$ cat src/rtl/cmp_seq.sv
// Multi-cycle MSB-first magnitude comparator: A vs B and A vs 0, CHUNK bits per
// cycle with early exit, signed or unsigned, start/done handshake with flush.
module cmp_seq #(
    parameter int WIDTH = 32,
    parameter int CHUNK = 8
) (
    input  logic             clk_i,
    input  logic             rst_ni,
    input  logic             start_i,
    input  logic             signed_mode_i,
    input  logic [WIDTH-1:0] a_i,
    input  logic [WIDTH-1:0] b_i,
    input  logic             flush_i,
    output logic             ready_o,
    output logic             busy_o,
    output logic             done_o,
    output logic [1:0]       ab_o,
    output logic [1:0]       az_o,
    output logic [1:0]       state_o
);

    localparam int N     = WIDTH / CHUNK;
    localparam int IDX_W = (N > 1) ? $clog2(N) : 1;

    typedef enum logic [1:0] {
        IDLE = 2'd0,
        BUSY = 2'd1,
        DONE = 2'd2
    } state_t;

    // Handshake: a request is taken on a rising edge where start_i=1, ready_o=1
    // and flush_i=0; done_o is high for exactly the one cycle after the last
    // compare step, and ab_o/az_o hold their value until the next completion.
    state_t             state_q, state_d;
    logic [WIDTH-1:0]   a_q, a_d;
    logic [WIDTH-1:0]   b_q, b_d;
    logic [WIDTH-1:0]   z_q, z_d;
    logic [IDX_W-1:0]   idx_q, idx_d;
    logic               ab_dec_q, ab_dec_d;
    logic               az_dec_q, az_dec_d;
    logic               ab_gt_q, ab_gt_d;
    logic               az_gt_q, az_gt_d;
    logic [1:0]         ab_q, ab_d;
    logic [1:0]         az_q, az_d;

    logic [WIDTH-1:0]   msb_flip;
    logic [CHUNK-1:0]   a_sl, b_sl, z_sl;
    logic               ab_dec_n, az_dec_n, ab_gt_n, az_gt_n, finish;

    // Signed operands are mapped to offset binary so every slice compare is unsigned.
    assign msb_flip = {signed_mode_i, {(WIDTH-1){1'b0}}};

    assign a_sl = a_q[int'(idx_q)*CHUNK +: CHUNK];
    assign b_sl = b_q[int'(idx_q)*CHUNK +: CHUNK];
    assign z_sl = z_q[int'(idx_q)*CHUNK +: CHUNK];

    assign ab_dec_n = ab_dec_q || (a_sl != b_sl);
    assign az_dec_n = az_dec_q || (a_sl != z_sl);
    assign ab_gt_n  = ab_dec_q ? ab_gt_q : (a_sl > b_sl);
    assign az_gt_n  = az_dec_q ? az_gt_q : (a_sl > z_sl);
    assign finish   = (ab_dec_n && az_dec_n) || (idx_q == '0);

    always_comb begin
        state_d  = state_q;
        a_d      = a_q;
        b_d      = b_q;
        z_d      = z_q;
        idx_d    = idx_q;
        ab_dec_d = ab_dec_q;
        az_dec_d = az_dec_q;
        ab_gt_d  = ab_gt_q;
        az_gt_d  = az_gt_q;
        ab_d     = ab_q;
        az_d     = az_q;

        case (state_q)
            IDLE, DONE: begin
                if (flush_i) begin
                    state_d = IDLE;
                end else if (start_i) begin
                    state_d  = BUSY;
                    a_d      = a_i ^ msb_flip;
                    b_d      = b_i ^ msb_flip;
                    z_d      = msb_flip;
                    idx_d    = IDX_W'(N - 1);
                    ab_dec_d = 1'b0;
                    az_dec_d = 1'b0;
                    ab_gt_d  = 1'b0;
                    az_gt_d  = 1'b0;
                end else begin
                    state_d = IDLE;
                end
            end
            BUSY: begin
                if (flush_i) begin
                    state_d = IDLE;
                end else begin
                    ab_dec_d = ab_dec_n;
                    az_dec_d = az_dec_n;
                    ab_gt_d  = ab_gt_n;
                    az_gt_d  = az_gt_n;
                    if (idx_q != '0) begin
                        idx_d = idx_q - 1'b1;
                    end
                    if (finish) begin
                        // Undecided after slice 0 means every slice matched: equal.
                        state_d = DONE;
                        ab_d    = ab_dec_n ? (ab_gt_n ? 2'b10 : 2'b00) : 2'b01;
                        az_d    = az_dec_n ? (az_gt_n ? 2'b10 : 2'b00) : 2'b01;
                    end
                end
            end
            default: state_d = IDLE;
        endcase
    end

    always_ff @(posedge clk_i or negedge rst_ni) begin
        if (!rst_ni) begin
            state_q  <= IDLE;
            a_q      <= '0;
            b_q      <= '0;
            z_q      <= '0;
            idx_q    <= '0;
            ab_dec_q <= 1'b0;
            az_dec_q <= 1'b0;
            ab_gt_q  <= 1'b0;
            az_gt_q  <= 1'b0;
            ab_q     <= 2'b00;
            az_q     <= 2'b00;
        end else begin
            state_q  <= state_d;
            a_q      <= a_d;
            b_q      <= b_d;
            z_q      <= z_d;
            idx_q    <= idx_d;
            ab_dec_q <= ab_dec_d;
            az_dec_q <= az_dec_d;
            ab_gt_q  <= ab_gt_d;
            az_gt_q  <= az_gt_d;
            ab_q     <= ab_d;
            az_q     <= az_d;
        end
    end

    assign ready_o = (state_q != BUSY);
    assign busy_o  = (state_q == BUSY);
    assign done_o  = (state_q == DONE);
    assign ab_o    = ab_q;
    assign az_o    = az_q;
    assign state_o = state_q;

endmodule

$ cat config.mk
export PLATFORM = asap7
export DESIGN_NAME = cmp_seq
export DESIGN_NICKNAME = d
export VERILOG_FILES = /design/src/rtl/cmp_seq.sv
export SDC_FILE = /design/constraint.sdc
export NUM_CORES = 1
export LEC_CHECK = 0
export BUFFER_PORTS_ARGS = -buffer_cell BUFx2_ASAP7_75t_R
export CORE_ASPECT_RATIO = 2
export CORE_MARGIN = 0.75
export CORE_UTILIZATION = 40
export CORNER = WC
export DETAILED_ROUTE_END_ITERATION = 10
export GPL_TIMING_DRIVEN = 0
export SLEW_MARGIN = 20
export SYNTH_ARGS = -nofsm -noshare
export SYNTH_HDL_FRONTEND = slang
export SYNTH_SLANG_ARGS = --single-unit
$ cat constraint.sdc
# times in ps, capacitances in fF
create_clock -name clk_i -period 1330 [get_ports clk_i]
set_input_delay 266 -clock clk_i [delete_from_list [all_inputs] [get_ports clk_i]]
set_output_delay 266 -clock clk_i [all_outputs]
set_load 1 [all_outputs]
# ---- After elaboration in Yosys (flattened, before gate mapping)
# Index checks and enable logic that the tools add are counted.
dict set report classes {
  addsub 1
  n_lt_le_gt_ge 2
  eq_ne 10
  shift 3
  n_mux 26
  bitwise 3
  n_reduce_logical 13
}
# operator count
set op_table {}
lappend op_table {{$shiftx A32 B6 Y8} 3}
lappend op_table {{$xor A32 B32 Y32} 2}
lappend op_table {{$mux W2} 10}
lappend op_table {{$gt A8 B8 Y1} 2}
lappend op_table {{$ne A8 B8 Y1} 2}
lappend op_table {{$mux W1} 10}
lappend op_table {{$pmux W1 S2} 4}
lappend op_table {{$pmux W2 S2} 2}
lappend op_table {{$ne A2 B2 Y1 const B} 3}
lappend op_table {{$reduce_and A3 Y1} 2}
lappend op_table {{$reduce_and A5 Y1} 1}
lappend op_table {{$logic_not A2 Y1} 2}
lappend op_table {{$ne A2 B1 Y1 const B} 2}
lappend op_table {{$reduce_and A4 Y1} 1}
lappend op_table {{$reduce_bool A2 Y1} 2}
lappend op_table {{$logic_or A1 B1 Y1} 3}
lappend op_table {{$ne A3 B2 Y1 const B} 1}
lappend op_table {{$eq A2 B1 Y1 const B} 1}
lappend op_table {{$eq A2 B2 Y1 const B} 1}
lappend op_table {{$reduce_or A2 Y1} 1}
lappend op_table {{$sub A2 B1 Y2 const B} 1}
lappend op_table {{$logic_and A1 B1 Y1} 1}
lappend op_table {{$not A1 Y1} 1}
dict set report word_totals {
  register_bits 77
  inputBits 69
  word_cells 69
}

# ---- Depth between registers and ports, before layout
# Gate-level depths: netlist (run 1).
dict set report logic_depth {
  depth_word 8
  ltp_mapped 11
}

# ---- Worst setup path after synthesis (run 1)
# Ideal clock, no wire load.
dict set report synth_timing {
  path_type {reg2reg}
  start {register idx_q[0]}
  end {register ab_gt_q}
  arrival_time_ps 565.4
  path_slack_ps 753.7
  path_stages_with_launch 11
  period_less_slack_ps 576.3
  path_cell_list {DFFASRHQNx1 > INVx1 > BUFx4f > OA211x2 > OA211x2 > OR4x1 > OR5x1 > BUFx3 > AND2x2 > AO32x1 > BUFx3}
}
dict set report synth_between {
  elab_chain_cells 5
  word_cells_on_any_way 6
}
# item line
set synth_rtl {}
lappend synth_rtl {{start, declared} 38} ;# logic [IDX_W-1:0] idx_q, idx_d;
lappend synth_rtl {{start signal, assigned} 135} ;# idx_q <= idx_d;
lappend synth_rtl {{$shiftx A32 B6 Y8, on equally long branches} {53, 54}}
lappend synth_rtl {{$gt A8 B8 Y1 (*)} 59} ;# assign ab_gt_n = ab_dec_q ? ab_gt_q : (a_sl > b_sl);
lappend synth_rtl {{$mux W1 (*)} 59}
lappend synth_rtl {{$mux W1 (*)} 95} ;# if (flush_i) begin
lappend synth_rtl {{$pmux W1 S2 (*)} 76} ;# case (state_q)
lappend synth_rtl {{end signal, assigned} 138} ;# ab_gt_q <= ab_gt_d;
lappend synth_rtl {{end, declared} 41} ;# logic ab_gt_q, ab_gt_d;
# Mark *: on every way between the ends. The rest lies on a longest branch, timed or not. The select of a mux whose other input is x is not followed.
# A chain may end at the register's enable or synchronous reset.

# ---- Worst setup path in the final report (run 1)
dict set report layout_timing {
  start {register idx_q[0]}
  end {register ab_q[1], in the netlist ab_o[1]}
}
dict set report layout_between {
  elab_chain_cells 6
  word_cells_on_any_way 15
}
# item line
set layout_rtl {}
lappend layout_rtl {{parallel branches: the longest is 6 deep, another holds $gt A8 B8 Y1} n/a}
lappend layout_rtl {{end signal, assigned} 128} ;# ab_q <= 2'b00;
lappend layout_rtl {{end signal, assigned} 140} ;# ab_q <= ab_d;
lappend layout_rtl {{end, declared} 43} ;# logic [1:0] ab_q, ab_d;
# Several ways; the timed one is not identified.

==> metrics.md, run 1 <==
| Metric | Value |
|---|---|
| Final antenna-violating net count | 0 |
| Worst R2R Setup Slack | 689 ps |
| Complex-gate fraction of the synthesized area | 25.8% |
| Endpoint of the worst setup timing path | ab_o[1] |
| Required time of the critical path | 1399 ps |
| Number of placed cells counting well taps | 711 |
| IR Drop Worst-Case VDD | 0.494 mV |
| Clock tree from TritonCTS | done |
| Via-to-Cell Ratio | 6.13 |
| Final min period | 641 ps |
| Most frequent cells in the layout | BUFx2_ASAP7_75t_R, DFFASRHQNx1_ASAP7_75t_R, TIEHIx1_ASAP7_75t_R, AO21x1_ASAP7_75t_R, NOR2x1_ASAP7_75t_R |
| Fin crit share | 48.2% |
| Number of distinct standard cells referenced by the synthesized netlist | 35 |
| Max-slew violation total from the final report | 0 |
| Static Leak | 737 nW |
| Maximum fanout count along the critical path | 10 |
| DP Wirelength | 1.15 mm |
| Actual slew at the worst max-slew pin | 99.7 ps |
| Number of optimization iterations in the first detailed-route pass | 4 |
| Maximum achievable frequency | 1560 MHz |
| Startpoint of the worst setup timing path | idx_q[0] |
| Post-synthesis average cell area | 0.148 sq um |
| Post-route setup TNS | 0 ps |
| Count of mapped cells out of synthesis | 426 |
| Final setup viols | 0 |
| Wire length per cell | 1.94 microns |
| Seq/Total Area, Yosys | 46.4% |
| Starting DRC count in detailed routing | 92 |
| Total congestion overflow | 0 |
| Post-synthesis share of cell area spent on and, or, nand and nor gates | 19.2% |
| XOR/XNOR share of the synthesized area | 0.764% |
| Sequential Area | 29.2 sq um |
| Post-synthesis sequential element count | 77 |
| Crit-path cells | INVx1 -> BUFx4f -> OA211x2 -> OA211x2 -> OR4x1 -> OR5x1 -> BUFx3 -> AOI21x1 -> AO22x2 |
| Status | finished, final reports clean |
| Horizontal die dimension | 10.4 microns |
| Worst reg2reg startpoint | idx_q[0] |
| Clk Tree Root Cell | BUFx4_ASAP7_75t_R |
| Type of element capturing the critical path | flip-flop |
| Number of antenna diodes | 0 |
| Core Box Area | 155 sq um |
| Hold Vio Cnt, Final | 0 |
| Maximum number of pins on one net before global-route repair | 32 |
| Delay of the slowest cell on the worst path | 119 ps |
| Area used by multi-input combinational logic | 29.1 sq um |
| Post-CTS resize count | 0 |
| Power after layout | 158 uW |
| Via count of the first global-routing pass | 4568 |
| Most Frequent Cell on Critical Path | OA211x2_ASAP7_75t_R |
| Die area | 200 sq um |
| Netlist Area Pre-Place | 63.0 sq um |
| Total of buffers placed on input and output ports | 77 |
| Clk sinks | 77 |
| I/O pin total | 78 |
| Detail Route M4 WL | 62 microns |
| Hold-fix buffers at CTS | 0 |
| Final net count | 661 |
| RSZ-0062 raised after global routing | false |
| Number of setup buffers added after CTS | 0 |
| Critical path startpoint category | flip-flop |
| M2 WL | 457 microns |
| Worst-skew pair later-pin latency | 93 ps |
| Vias after detailed routing | 4453 |
| Largest family of logic cells by synthesized area | compound AO/OA/AOI/OAI gates |
| Number of standard-cell rows in the floorplan | 65 |
| Arrival time reported for the critical path endpoint | 711 ps |
| M3 Wirelength | 808 microns |
| Most frequent standard cell in the layout excluding fill and tap cells | BUFx2_ASAP7_75t_R |
| Power density over the cells | 2020 nW/um^2 |
| Global-route usage over all layers | 9.09% |
| Endpoint of the lowest-slack register-to-register path | ab_o[1] |
| Setup CP Type | flip-flop to flip-flop |
| Slew headroom | 68.9% |
| # fillers | 866 |
| Adder-cell share of the synthesized area | 0.417% |
| Last weighted congestion value of the routability-driven placer | 0.562 |
| Non-filler instance count after layout | 727 |
| Initial cell density of the core | 40.5% |
| Final Routed Wirelength | 1.41 mm |
| Register clock-pin slew on the reported worst setup and hold paths | 36 ps |
| Post-route DRC | 0 |
| Fraction of layout instances using a drive strength above 1 | 37.7% |
| Number of maximum-capacitance violations | 0 |
| Global-route wire length before repair | 2.25 mm |
| Class of the tightest hold or removal check | flip-flop to flip-flop |
| Number of cells traversed by the worst hold path | 2 |
| Critical-path cell with the highest stage delay | DFFASRHQNx1_ASAP7_75t_R |
| Largest buffer count on any clock path | 2 |
| Count of yosys warnings during synthesis | 1 |
| Depth of the worst register-to-register path | 9 |
| Final Skew | 6.05 ps |
| CTS buffer count | 9 |
| Layout overhead on the synthesized area | 24.3% |
| Vertical die dimension | 19.2 microns |
| CTS H-tree lvls | 3 |
[flip-flops by register name, summed over array words and instances (netlist names), 2 cells and up]
signal   cells
ab_o         2
b_q         32
az_o         2
idx_q        2
a_q         32
state_o      2
[critical path: cells and delay by family (launching register included)]
kind                   cells  cell delay (ps)
AOI/OAI and AO/OA          4              212
buffers and inverters      3              157
and+or+nand+nor            2              128
DFF                        1              119
[layer usage]
metal | vias to the layer above | share of wire [%] | GRT usage, %
M2 | 2475 | 32 | 16.3
M4 | 67 | 4.4 | 1.81
M1 | 1695 | - | -
M5 | 0 | 5.8 | 4.34
M6 | 0 | 0 | 0
M7 | - | 0 | 0
M3 | 216 | 57 | 21.3
[Yosys cell counts]
cell                      n  area, sq um
BUFx2_ASAP7_75t_R        20         1.46
BUFx3_ASAP7_75t_R         3        0.262
OR2x2_ASAP7_75t_R         6        0.525
AOI211x1_ASAP7_75t_R      6         1.05
NAND2x1_ASAP7_75t_R      32         2.80
AO221x1_ASAP7_75t_R       1        0.146
AO22x2_ASAP7_75t_R        1        0.146
AO222x2_ASAP7_75t_R       1        0.175
OA211x2_ASAP7_75t_R      28         3.27
INVx3_ASAP7_75t_R         2        0.146
OR3x1_ASAP7_75t_R         5        0.437
AO32x1_ASAP7_75t_R        2        0.233
AOI21x1_ASAP7_75t_R       2        0.233
BUFx4f_ASAP7_75t_R        2        0.233
NOR2x1_ASAP7_75t_R       47         4.11
XNOR2x2_ASAP7_75t_R       3        0.481
MAJx2_ASAP7_75t_R         2        0.262
OA31x2_ASAP7_75t_R        1        0.219
OR5x1_ASAP7_75t_R         2        0.233
AO21x1_ASAP7_75t_R       66         5.77
TIEHIx1_ASAP7_75t_R       1       0.0437
OA21x2_ASAP7_75t_R        8        0.816
OAI22x1_ASAP7_75t_R       3        0.437
OR4x1_ASAP7_75t_R         6        0.612
BUFx12f_ASAP7_75t_R       1        0.262
INVx1_ASAP7_75t_R        38         1.66
AND3x1_ASAP7_75t_R        3        0.262
BUFx6f_ASAP7_75t_R        4        0.583
AO211x2_ASAP7_75t_R      13         3.03
NOR3x1_ASAP7_75t_R        1        0.160
DFFASRHQNx1_ASAP7_75t_R  77         29.2
AOI22x1_ASAP7_75t_R       1        0.146
OA221x2_ASAP7_75t_R       1        0.233
AND2x2_ASAP7_75t_R       34         2.97
OAI21x1_ASAP7_75t_R       3        0.350
[through the flow]
stage	area, sq um	worst slack [ps]	util, %	hold WS [ps]
finish	78.2	689	50.3	102
global route	78.2	674	50.3	105
CTS	78.2	693	50.3	102
detailed placement	76.4	694	49.1	102
global placement	75.7	694	48.7	101
floorplan	66.3	754	-	98.8
[layout make-up]
type | count | share of cell area (%)
Tap cell | 130 | 4.85
Clock buffer | 14 | 2.20
Inverter | 40 | 2.31
Buffer | 30 | 3.58
Timing Repair Buffer | 79 | 8.03
Multi-Input combinational cell | 278 | 37.2
Tie cell | 77 | 4.30
Clock inverter | 2 | 0.205
Sequential cell | 77 | 37.3
[worst min path at each step]
| stage | startpoint | to | slack (ps) |
|---|---|---|---|
| global placement | b_q[26] | b_q[26] | 101 |
| detailed placement | b_q[27] | b_q[27] | 102 |
| finish | b_q[27] | b_q[27] | 102 |
| global route | b_q[30] | b_q[30] | 105 |
| floorplan | b_q[18] | b_q[18] | 99 |
| CTS | b_q[28] | b_q[28] | 102 |
[cell families (layout without fill, tap and decap cells)]
family | Yosys count | in the layout
buffers and inverters | 70 | 165
adders and majority gates | 2 | 2
DFF | 77 | 77
other | 1 | 77
xor gates and xnor gates | 3 | 3
AOI/OAI and AO/OA | 137 | 137
and+or+nand+nor | 136 | 136
[power breakdown]
group	internal [mW]	switching [mW]
Sequential	0.0558	0.00611
Combinational	0.0306	0.0281
Clock	0.0190	0.0181
Total	0.105	0.0523
(Power assumes the default switching activity.)
==> run 2, diff against run 1 <==
Settings changed: ABC_AREA from default to 1.
Clock period 1330 ps to 570 ps, I/O delays scaled along.
==> run 2 against run 1 <==
Compared with the run above:
- total power rose to 2.7 times the previous value
- fmax increased by 17%
- clock skew increased by 0.34 ps
- wire length up 3.8%
- critical path depth is 5 higher
- combinational power grew to 3.0 times the previous value
- setup slack worse by 670 ps
- synthesized cell count is 8.5% higher
- critical endpoint unchanged
- largest power group is now combinational cells
==> metrics.md, run 2 <==
| Metric | Value |
|---|---|
| Type of element capturing the critical path | flip-flop (unchanged) |
| Final antenna-violating net count | 0 (unchanged) |
| Vertical die dimension | 19.7 microns (was 19.2 microns) |
| Pint | 264 uW (was 105 uW) |
| Via count of the first global-routing pass | 4582 (was 4568) |
| List of most frequent post-synthesis cells | NOR2x1_ASAP7_75t_R, AO21x1_ASAP7_75t_R, DFFASRHQNx1_ASAP7_75t_R (was DFFASRHQNx1_ASAP7_75t_R, AO21x1_ASAP7_75t_R, NOR2x1_ASAP7_75t_R) |
| Static Leak | 795 nW (was 737 nW) |
| Fin crit share | 96.2% (was 48.2%) |
| Register clock-pin slew on the reported worst setup and hold paths | 37 ps (was 36 ps) |
| Post-route DRC | 0 (unchanged) |
| Required time of the critical path | 636 ps (was 1399 ps) |
| Worst reg2reg startpoint | idx_q[0] (unchanged) |
| Layout overhead on the synthesized area | 25.1% (was 24.3%) |
| Maximum fanout count along the critical path | 10 (unchanged) |
| Hold-fix buffers at CTS | 0 (unchanged) |
| Most frequent cells in the layout | NOR2x1_ASAP7_75t_R, BUFx2_ASAP7_75t_R, AO21x1_ASAP7_75t_R, DFFASRHQNx1_ASAP7_75t_R, TIEHIx1_ASAP7_75t_R (was BUFx2_ASAP7_75t_R, DFFASRHQNx1_ASAP7_75t_R, TIEHIx1_ASAP7_75t_R, AO21x1_ASAP7_75t_R, NOR2x1_ASAP7_75t_R) |
| Depth of the worst register-to-register path | 14 (was 9) |
| Clk Tree Root Cell | BUFx4_ASAP7_75t_R (unchanged) |
| Endpoint of the worst setup timing path | ab_o[1] (unchanged) |
| Count of yosys warnings during synthesis | 1 (unchanged) |
| Final setup viols | 0 (unchanged) |
| CTS buffer count | 9 (unchanged) |
| Worst R2R Setup Slack | 22 ps (was 689 ps) |
| Net switching fraction of the power | 37.5% (was 33.0%) |
| Netlist Area Pre-Place | 66.4 sq um (was 63.0 sq um) |
| I/O pin total | 78 (unchanged) |
| Maximum number of pins on one net before global-route repair | 32 (unchanged) |
| Clock tree from TritonCTS | done (unchanged) |
| Comb pwr share | 42.1% (was 37.4%) |
| Post-layout utilization of the core | 50.6% (was 50.3%) |
| Final Skew | 6.39 ps (was 6.05 ps) |
| Status | finished, final reports clean (unchanged) |
| Most instantiated flip-flop cell in the synthesis netlist | DFFASRHQNx1_ASAP7_75t_R (unchanged) |
| # fillers | 935 (was 866) |
| Die area | 209 sq um (was 200 sq um) |
| Initial cell density of the core | 40.4% (was 40.5%) |
| Number of maximum-capacitance violations | 0 (unchanged) |
| Slew headroom | 69.8% (was 68.9%) |
| Max-slew violation total from the final report | 0 (unchanged) |
| Share of flip-flops with an asynchronous set or reset after synthesis | 100% (unchanged) |
| Total of buffers placed on input and output ports | 77 (unchanged) |
| Number of distinct standard cells referenced by the synthesized netlist | 30 (was 35) |
| Critical path startpoint category | flip-flop (unchanged) |
| Final Routed Wirelength | 1.46 mm (was 1.41 mm) |
| Largest buffer count on any clock path | 2 (unchanged) |
| Wire length per cell | 1.89 microns (was 1.94 microns) |
| Hold Vio Cnt, Final | 0 (unchanged) |
| Starting DRC count in detailed routing | 63 (was 92) |
| Number of standard-cell rows in the floorplan | 67 (was 65) |
| Class of the tightest hold or removal check | input port to asynchronous set/reset pin (was flip-flop to flip-flop) |
| Startpoint of the worst setup timing path | idx_q[0] (unchanged) |
| Final min period | 548 ps (was 641 ps) |
| Seq/Total Area, Yosys | 44.0% (was 46.4%) |
| CTS H-tree lvls | 3 (unchanged) |
| Arrival time reported for the critical path endpoint | 614 ps (was 711 ps) |
| Global-route wire length before repair | 2.30 mm (was 2.25 mm) |
| Global-route usage over all layers | 9.12% (was 9.09%) |
| Number of optimization iterations in the first detailed-route pass | 4 (unchanged) |
| Top-area cell type share of the netlist area | 44.0% (was 46.4%) |
| Endpoint of the lowest-slack register-to-register path | ab_o[1] (unchanged) |
| Fraction of layout instances using a drive strength above 1 | 28.0% (was 37.7%) |
| Cell type with the highest aggregate area in the netlist | DFFASRHQNx1_ASAP7_75t_R (unchanged) |
| Actual slew at the worst max-slew pin | 96.5 ps (was 99.7 ps) |
| Setup CP Type | flip-flop to flip-flop (unchanged) |
| Count of mapped cells out of synthesis | 462 (was 426) |
| Most frequent standard cell in the layout excluding fill and tap cells | NOR2x1_ASAP7_75t_R (was BUFx2_ASAP7_75t_R) |
| Detail Route M4 WL | 61 microns (was 62 microns) |
| Post-synthesis sequential element count | 77 (unchanged) |
| Power density over the cells | 5100 nW/um^2 (was 2020 nW/um^2) |
| Part of the power in registers | 35.1% (was 39.2%) |
| Via-to-Cell Ratio | 5.79 (was 6.13) |
| Vias after detailed routing | 4481 (was 4453) |
| IR Drop Worst-Case VDD | 1.49 mV (was 0.494 mV) |
| Worst-skew pair later-pin latency | 93 ps (about the same) |
| Last weighted congestion value of the routability-driven placer | 0.574 (was 0.562) |
| Post-synthesis average cell area | 0.144 sq um (was 0.148 sq um) |
| DP Wirelength | 1.19 mm (was 1.15 mm) |
| Fraction of power consumed by the clock network | 22.8% (was 23.4%) |
| Total congestion overflow | 0 (unchanged) |
| Final net count | 704 (was 661) |
| Most instantiated library cell after synthesis | NOR2x1_ASAP7_75t_R (was DFFASRHQNx1_ASAP7_75t_R) |
| Core Box Area | 164 sq um (was 155 sq um) |
| Switching Power | 159 uW (was 52.3 uW) |
| M2 WL | 462 microns (was 457 microns) |
| Number of antenna diodes | 0 (unchanged) |
| Top area cells in the synthesized netlist | DFFASRHQNx1_ASAP7_75t_R, NOR2x1_ASAP7_75t_R, AO21x1_ASAP7_75t_R, OAI21x1_ASAP7_75t_R, AOI21x1_ASAP7_75t_R (was DFFASRHQNx1_ASAP7_75t_R, AO21x1_ASAP7_75t_R, NOR2x1_ASAP7_75t_R, OA211x2_ASAP7_75t_R, AO211x2_ASAP7_75t_R) |
| Top Registers | a_q x32, b_q x32 (unchanged) |
| Final hold slack | 40.5 ps (was 102 ps) |
| Horizontal die dimension | 10.6 microns (was 10.4 microns) |
| Clk sinks | 77 (unchanged) |
| Power after layout | 424 uW (was 158 uW) |
| M3 Wirelength | 877 microns (was 808 microns) |
| Maximum achievable frequency | 1820 MHz (was 1560 MHz) |
-- run 2: cell types whose count changed in the layout (fill, tap and decap cells not counted), moves of 9 or more --
cell	delta
NAND2x2_ASAP7_75t_R	+10
AO21x1_ASAP7_75t_R	+12
AO211x2_ASAP7_75t_R	-13
NOR2x1_ASAP7_75t_R	+62
AOI21x1_ASAP7_75t_R	+15
NAND2x1_ASAP7_75t_R	-13
NOR2x2_ASAP7_75t_R	+9
OA211x2_ASAP7_75t_R	-27
OAI21x1_ASAP7_75t_R	+34
AND2x2_ASAP7_75t_R	-18
-- run 2: logic make-up (layout without fill, tap and decap cells) --
kind of cell	count (synthesis)	after routing	synth area share (%)
xor+xnor	9	9	2.31
fa+ha+maj	1	1	0.198
simple gates	174	174	25.2
compound gates	138	138	20.9
buf+inv	62	164	7.32
flops	77	77	44.0
other cells	1	77	0.0659
-- run 2: worst min-delay path by stage --
| stage | startpoint | end | slack (ps) | cells past startpoint |
|---|---|---|---|---|
| 3_3_place_gp | az_o[0] | az_o[0] | 83 | 1 |
| 2_1_floorplan | az_o[0] | az_o[0] | 79 | 1 |
| 5_1_grt | rst_ni | a_q[17] | 35 | 2 |
| 4_1_cts | rst_ni | a_q[17] | 40 | 2 |
| 3_5_place_dp | az_o[0] | az_o[0] | 84 | 1 |
| 6_report | rst_ni | a_q[17] | 40 | 2 |
-- run 2: final cells by class --
type | count | area (sq um) | area share (%)
multi-input cells | 322 | 32.3 | 39.0
inverters | 36 | 1.69 | 2.04
repair buffers | 86 | 7.09 | 8.54
flip-flops and latches | 77 | 29.2 | 35.2
well taps | 134 | 3.91 | 4.71
clock inverters | 1 | 0.0729 | 0.0878
tie cells | 77 | 3.37 | 4.06
plain buffers | 26 | 3.31 | 3.99
clock buffers | 15 | 2.06 | 2.48
-- run 2: power by group through the flow --
stage               Sequential, mW  Combinational (mW)  Clock [mW]
finish                       0.149               0.178      0.0965
global route                 0.151               0.187       0.101
CTS                          0.149               0.176      0.0977
detailed placement           0.152               0.175           0
global placement             0.152               0.171           0
floorplan                    0.149               0.146           0
-- run 2: worst max-delay path: stages, from the launching register on --
cell                     delay, ps
DFFASRHQNx1_ASAP7_75t_R         97
BUFx6f_ASAP7_75t_R              40
INVx6_ASAP7_75t_R               21
BUFx12f_ASAP7_75t_R             32
NAND2x1_ASAP7_75t_R             17
NAND3x1_ASAP7_75t_R             39
OAI21x1_ASAP7_75t_R             38
XNOR2x1_ASAP7_75t_R             45
NAND2x2_ASAP7_75t_R             26
NOR2x2_ASAP7_75t_R              27
NAND2x2_ASAP7_75t_R             27
OAI21x1_ASAP7_75t_R             19
AOI21x1_ASAP7_75t_R             45
NAND2x1_ASAP7_75t_R             26
NAND2x1_ASAP7_75t_R             18
-- run 2: metrics by stage --
| step | setup TNS, ps | cell area, sq um | worst slack (ps) | std cells |
|---|---|---|---|---|
| after floorplan | 0 | 69.7 | 34.5 | 538 |
| after global placement | -25.1 | 79.2 | -9.98 | 749 |
| after detailed placement | -40.3 | 80.1 | -15.4 | 752 |
| after CTS | 0 | 82.4 | 6.65 | 769 |
| after global routing | -0.704 | 83.0 | -0.704 | 774 |
| final | 0 | 83.0 | 21.6 | 774 |
-- run 2: repair_timing --
item,CTS,global route
hold endpoints to repair,0,0
setup buffers,1,5
resized for setup,0,5
endpoints found under the setup margin,3,3
pin swaps,0,7
-- run 2: layer usage --
layer	part of all wire, %	track usage (%)
M2	32	16.5
M3	60	22.2
M4	4.2	1.56
M5	4.2	3.32
M6	0	0
M7	0	0
==> run 3, diff against run 2 <==
==> constraint.sdc (replaced) <==
# times in ps, capacitances in fF
create_clock -name clk_i -period 570 [get_ports clk_i]
set_input_delay 57 -clock clk_i [delete_from_list [all_inputs] [get_ports clk_i]]
set_output_delay 57 -clock clk_i [all_outputs]
set_load 1 [all_outputs]
==> run 3 against run 2 <==
Compared with the run above:
- utilization up 2.8 points
- largest power group unchanged
- sequential power barely moved
- clock skew rose by 0.11 ps
- die area is the same
- sequential cell count did not move
- largest cell class unchanged
- sequential share of layout area shrank 1.9 points
- final cell count increased by 8.3%
- count of clock-buffer cells in the layout is the same
- critical endpoint unchanged
- critical path depth unchanged
==> metrics.md, run 3 (synthesized netlist as in run 2, its figures left out) <==
| Metric | Value |
|---|---|
| Status | finished, final reports clean (unchanged) |
| Worst-skew pair later-pin latency | 94 ps (was 93 ps) |
| Net switching fraction of the power | 37.4% (was 37.5%) |
| Core Box Area | 164 sq um (unchanged) |
| Clk sinks | 77 (unchanged) |
| Final min period | 550 ps (was 548 ps) |
| Fraction of layout instances using a drive strength above 1 | 34.5% (was 28.0%) |
| Crit-path cells | BUFx6f -> INVx6 -> BUFx12f -> NAND2x1 -> NAND3x1 -> OAI21x1 -> XNOR2x1 -> NAND2x2 -> NOR2x2 -> NAND2x2 -> OAI21x1 -> AOI21x1 -> NAND2x1 -> NAND2x1 (unchanged) |
| Final net count | 768 (was 704) |
| Maximum number of pins on one net before global-route repair | 32 (unchanged) |
| M2 WL | 472 microns (was 462 microns) |
| Part of the power in registers | 34.6% (was 35.1%) |
| Fraction of power consumed by the clock network | 22.5% (was 22.8%) |
| Total of buffers placed on input and output ports | 77 (unchanged) |
| Largest buffer count on any clock path | 2 (unchanged) |
| Switching Power | 161 uW (was 159 uW) |
| Via count of the first global-routing pass | 4898 (was 4582) |
| Most frequent cells in the layout | BUFx2_ASAP7_75t_R, NOR2x1_ASAP7_75t_R, AO21x1_ASAP7_75t_R, DFFASRHQNx1_ASAP7_75t_R, TIEHIx1_ASAP7_75t_R (was NOR2x1_ASAP7_75t_R, BUFx2_ASAP7_75t_R, AO21x1_ASAP7_75t_R, DFFASRHQNx1_ASAP7_75t_R, TIEHIx1_ASAP7_75t_R) |
| Via-to-Cell Ratio | 5.61 (was 5.79) |
| Actual slew at the worst max-slew pin | 96.2 ps (was 96.5 ps) |
| Final hold slack | 5.71 ps (was 40.5 ps) |
| Global-route wire length before repair | 2.39 mm (was 2.30 mm) |
| Detail Route M4 WL | 64 microns (was 61 microns) |
| Final antenna-violating net count | 0 (unchanged) |
| Max-slew violation total from the final report | 0 (unchanged) |
| Power density over the cells | 4900 nW/um^2 (was 5100 nW/um^2) |
| Most frequent standard cell in the layout excluding fill and tap cells | BUFx2_ASAP7_75t_R (was NOR2x1_ASAP7_75t_R) |
| Top Registers | a_q x32, b_q x32 (unchanged) |
| Slew headroom | 69.9% (was 69.8%) |
| Maximum fanout count along the critical path | 10 (unchanged) |
| Layout overhead on the synthesized area | 32.1% (was 25.1%) |
| DP Wirelength | 1.19 mm (unchanged) |
| M3 Wirelength | 910 microns (was 877 microns) |
| I/O pin total | 78 (unchanged) |
| Die area | 209 sq um (unchanged) |
| Last weighted congestion value of the routability-driven placer | 0.574 (unchanged) |
| IR Drop Worst-Case VDD | 1.50 mV (was 1.49 mV) |
| Vias after detailed routing | 4704 (was 4481) |
| Placed Instance Area | 80.1 sq um (unchanged) |
| Comb pwr share | 42.9% (was 42.1%) |
| Critical path startpoint category | flip-flop (unchanged) |
| Final worst setup slack | 20.0 ps (was 21.6 ps) |
| Post-Place Setup Slack | -15.4 ps (unchanged) |
| Horizontal die dimension | 10.6 microns (unchanged) |
| Area of all placed cells without fillers | 87.7 sq um (was 83.0 sq um) |
| Maximum achievable frequency | 1820 MHz (about the same) |
| Final Routed Wirelength | 1.50 mm (was 1.46 mm) |
| Most Frequent Cell on Critical Path | NAND2x1_ASAP7_75t_R (unchanged) |
| Wire length per cell | 1.79 microns (was 1.89 microns) |
| Register clock-pin slew on the reported worst setup and hold paths | 37 ps (about the same) |
| Number of standard-cell rows in the floorplan | 67 (unchanged) |
| Required time of the critical path | 636 ps (about the same) |
| Post-route DRC | 0 (unchanged) |
| Pint | 268 uW (was 264 uW) |
| Fin crit share | 96.5% (was 96.2%) |
| Type of element capturing the critical path | flip-flop (unchanged) |
| Starting DRC count in detailed routing | 53 (was 63) |
| Number of maximum-capacitance violations | 0 (unchanged) |
| Final setup viols | 0 (unchanged) |
| Delay of the slowest cell on the worst path | 97 ps (about the same) |
| Total congestion overflow | 0 (unchanged) |
| Setup CP Type | flip-flop to flip-flop (unchanged) |
| CTS H-tree lvls | 3 (unchanged) |
| Global-route usage over all layers | 9.37% (was 9.12%) |
| Number of antenna diodes | 0 (unchanged) |
| Clk Tree Root Cell | BUFx4_ASAP7_75t_R (unchanged) |
| Clock tree from TritonCTS | done (unchanged) |
| Number of optimization iterations in the first detailed-route pass | 4 (unchanged) |
| Vertical die dimension | 19.7 microns (unchanged) |
| Final Skew | 6.50 ps (was 6.39 ps) |
| Initial cell density of the core | 40.4% (unchanged) |
| Power after layout | 430 uW (was 424 uW) |
| CTS buffer count | 9 (unchanged) |
| Arrival time reported for the critical path endpoint | 616 ps (was 614 ps) |
| Critical-path cell with the highest stage delay | DFFASRHQNx1_ASAP7_75t_R (unchanged) |
| Hold Vio Cnt, Final | 0 (unchanged) |
| Class of the tightest hold or removal check | input port to asynchronous set/reset pin (unchanged) |
| Static Leak | 855 nW (was 795 nW) |
[run 3: area by class of cell]
class | count | area, sq um
clock inverters | 1 | 0.0729
repair buffers | 150 | 11.8
tie cells | 77 | 3.37
flip-flops and latches | 77 | 29.2
fillers | 926 | 76.4
multi-input cells | 322 | 32.3
clock buffers | 15 | 2.06
plain buffers | 26 | 3.31
well taps | 134 | 3.91
inverters | 36 | 1.69
[run 3: what timing repair did]
action / 4_1_cts / 5_1_grt
endpoints found under the setup margin: 3 / 3
endpoints found under the hold margin: 93 / 0
setup buffers: 1 / 5
pin swaps: 0 / 7
resized for setup: 0 / 5
hold buffers: 64 / 0
[run 3: worst paths after layout]
kind,from,endpoint,slack [ps],depth (start not counted)
worst max-delay path,idx_q[0],ab_o[1],20,14
worst min-delay path,rst_ni,a_q[17],6,3
worst max register to register,idx_q[0],ab_o[1],20,14
worst min register to register,az_o[0],az_o[0],82,1
max in group asynchronous,rst_ni,a_q[11],447,5
min in group clk_i,b_i[12],b_q[12],14,3
[run 3: layer usage]
layer  part of all wire (%)  track usage [%]  vias up
M7                        0                0        -
M6                        0                0        0
M5                      3.2             2.75        0
M4                      4.3             1.64       64
M3                       61             23.5      185
M2                       32             16.7     2591
M1                        -                -     1864
[run 3: worst max-delay path, delay by kind of cell, from the launching register on]
kind            cells  cell delay (ps)
simple gates        7              177
compound gates      3              105
flops               1               97
buf+inv             3               92
xor+xnor            1               45
[run 3: per-stage QoR]
| stage | util (%) | cells | TNS, ps |
|---|---|---|---|
| floorplan | - | 538 | 0 |
| global placement | 48.3 | 749 | -25.1 |
| detailed placement | 48.8 | 752 | -40.3 |
| CTS | 53.1 | 833 | 0 |
| global route | 53.4 | 838 | -0.704 |
| finish | 53.4 | 838 | 0 |
[run 3: power groups by stage]
stage	registers, mW	logic (mW)	clock network, mW
after global routing	0.151	0.193	0.101
after global placement	0.152	0.171	0
final	0.149	0.184	0.0966
after CTS	0.149	0.182	0.0977
after detailed placement	0.152	0.175	0
after floorplan	0.149	0.146	0
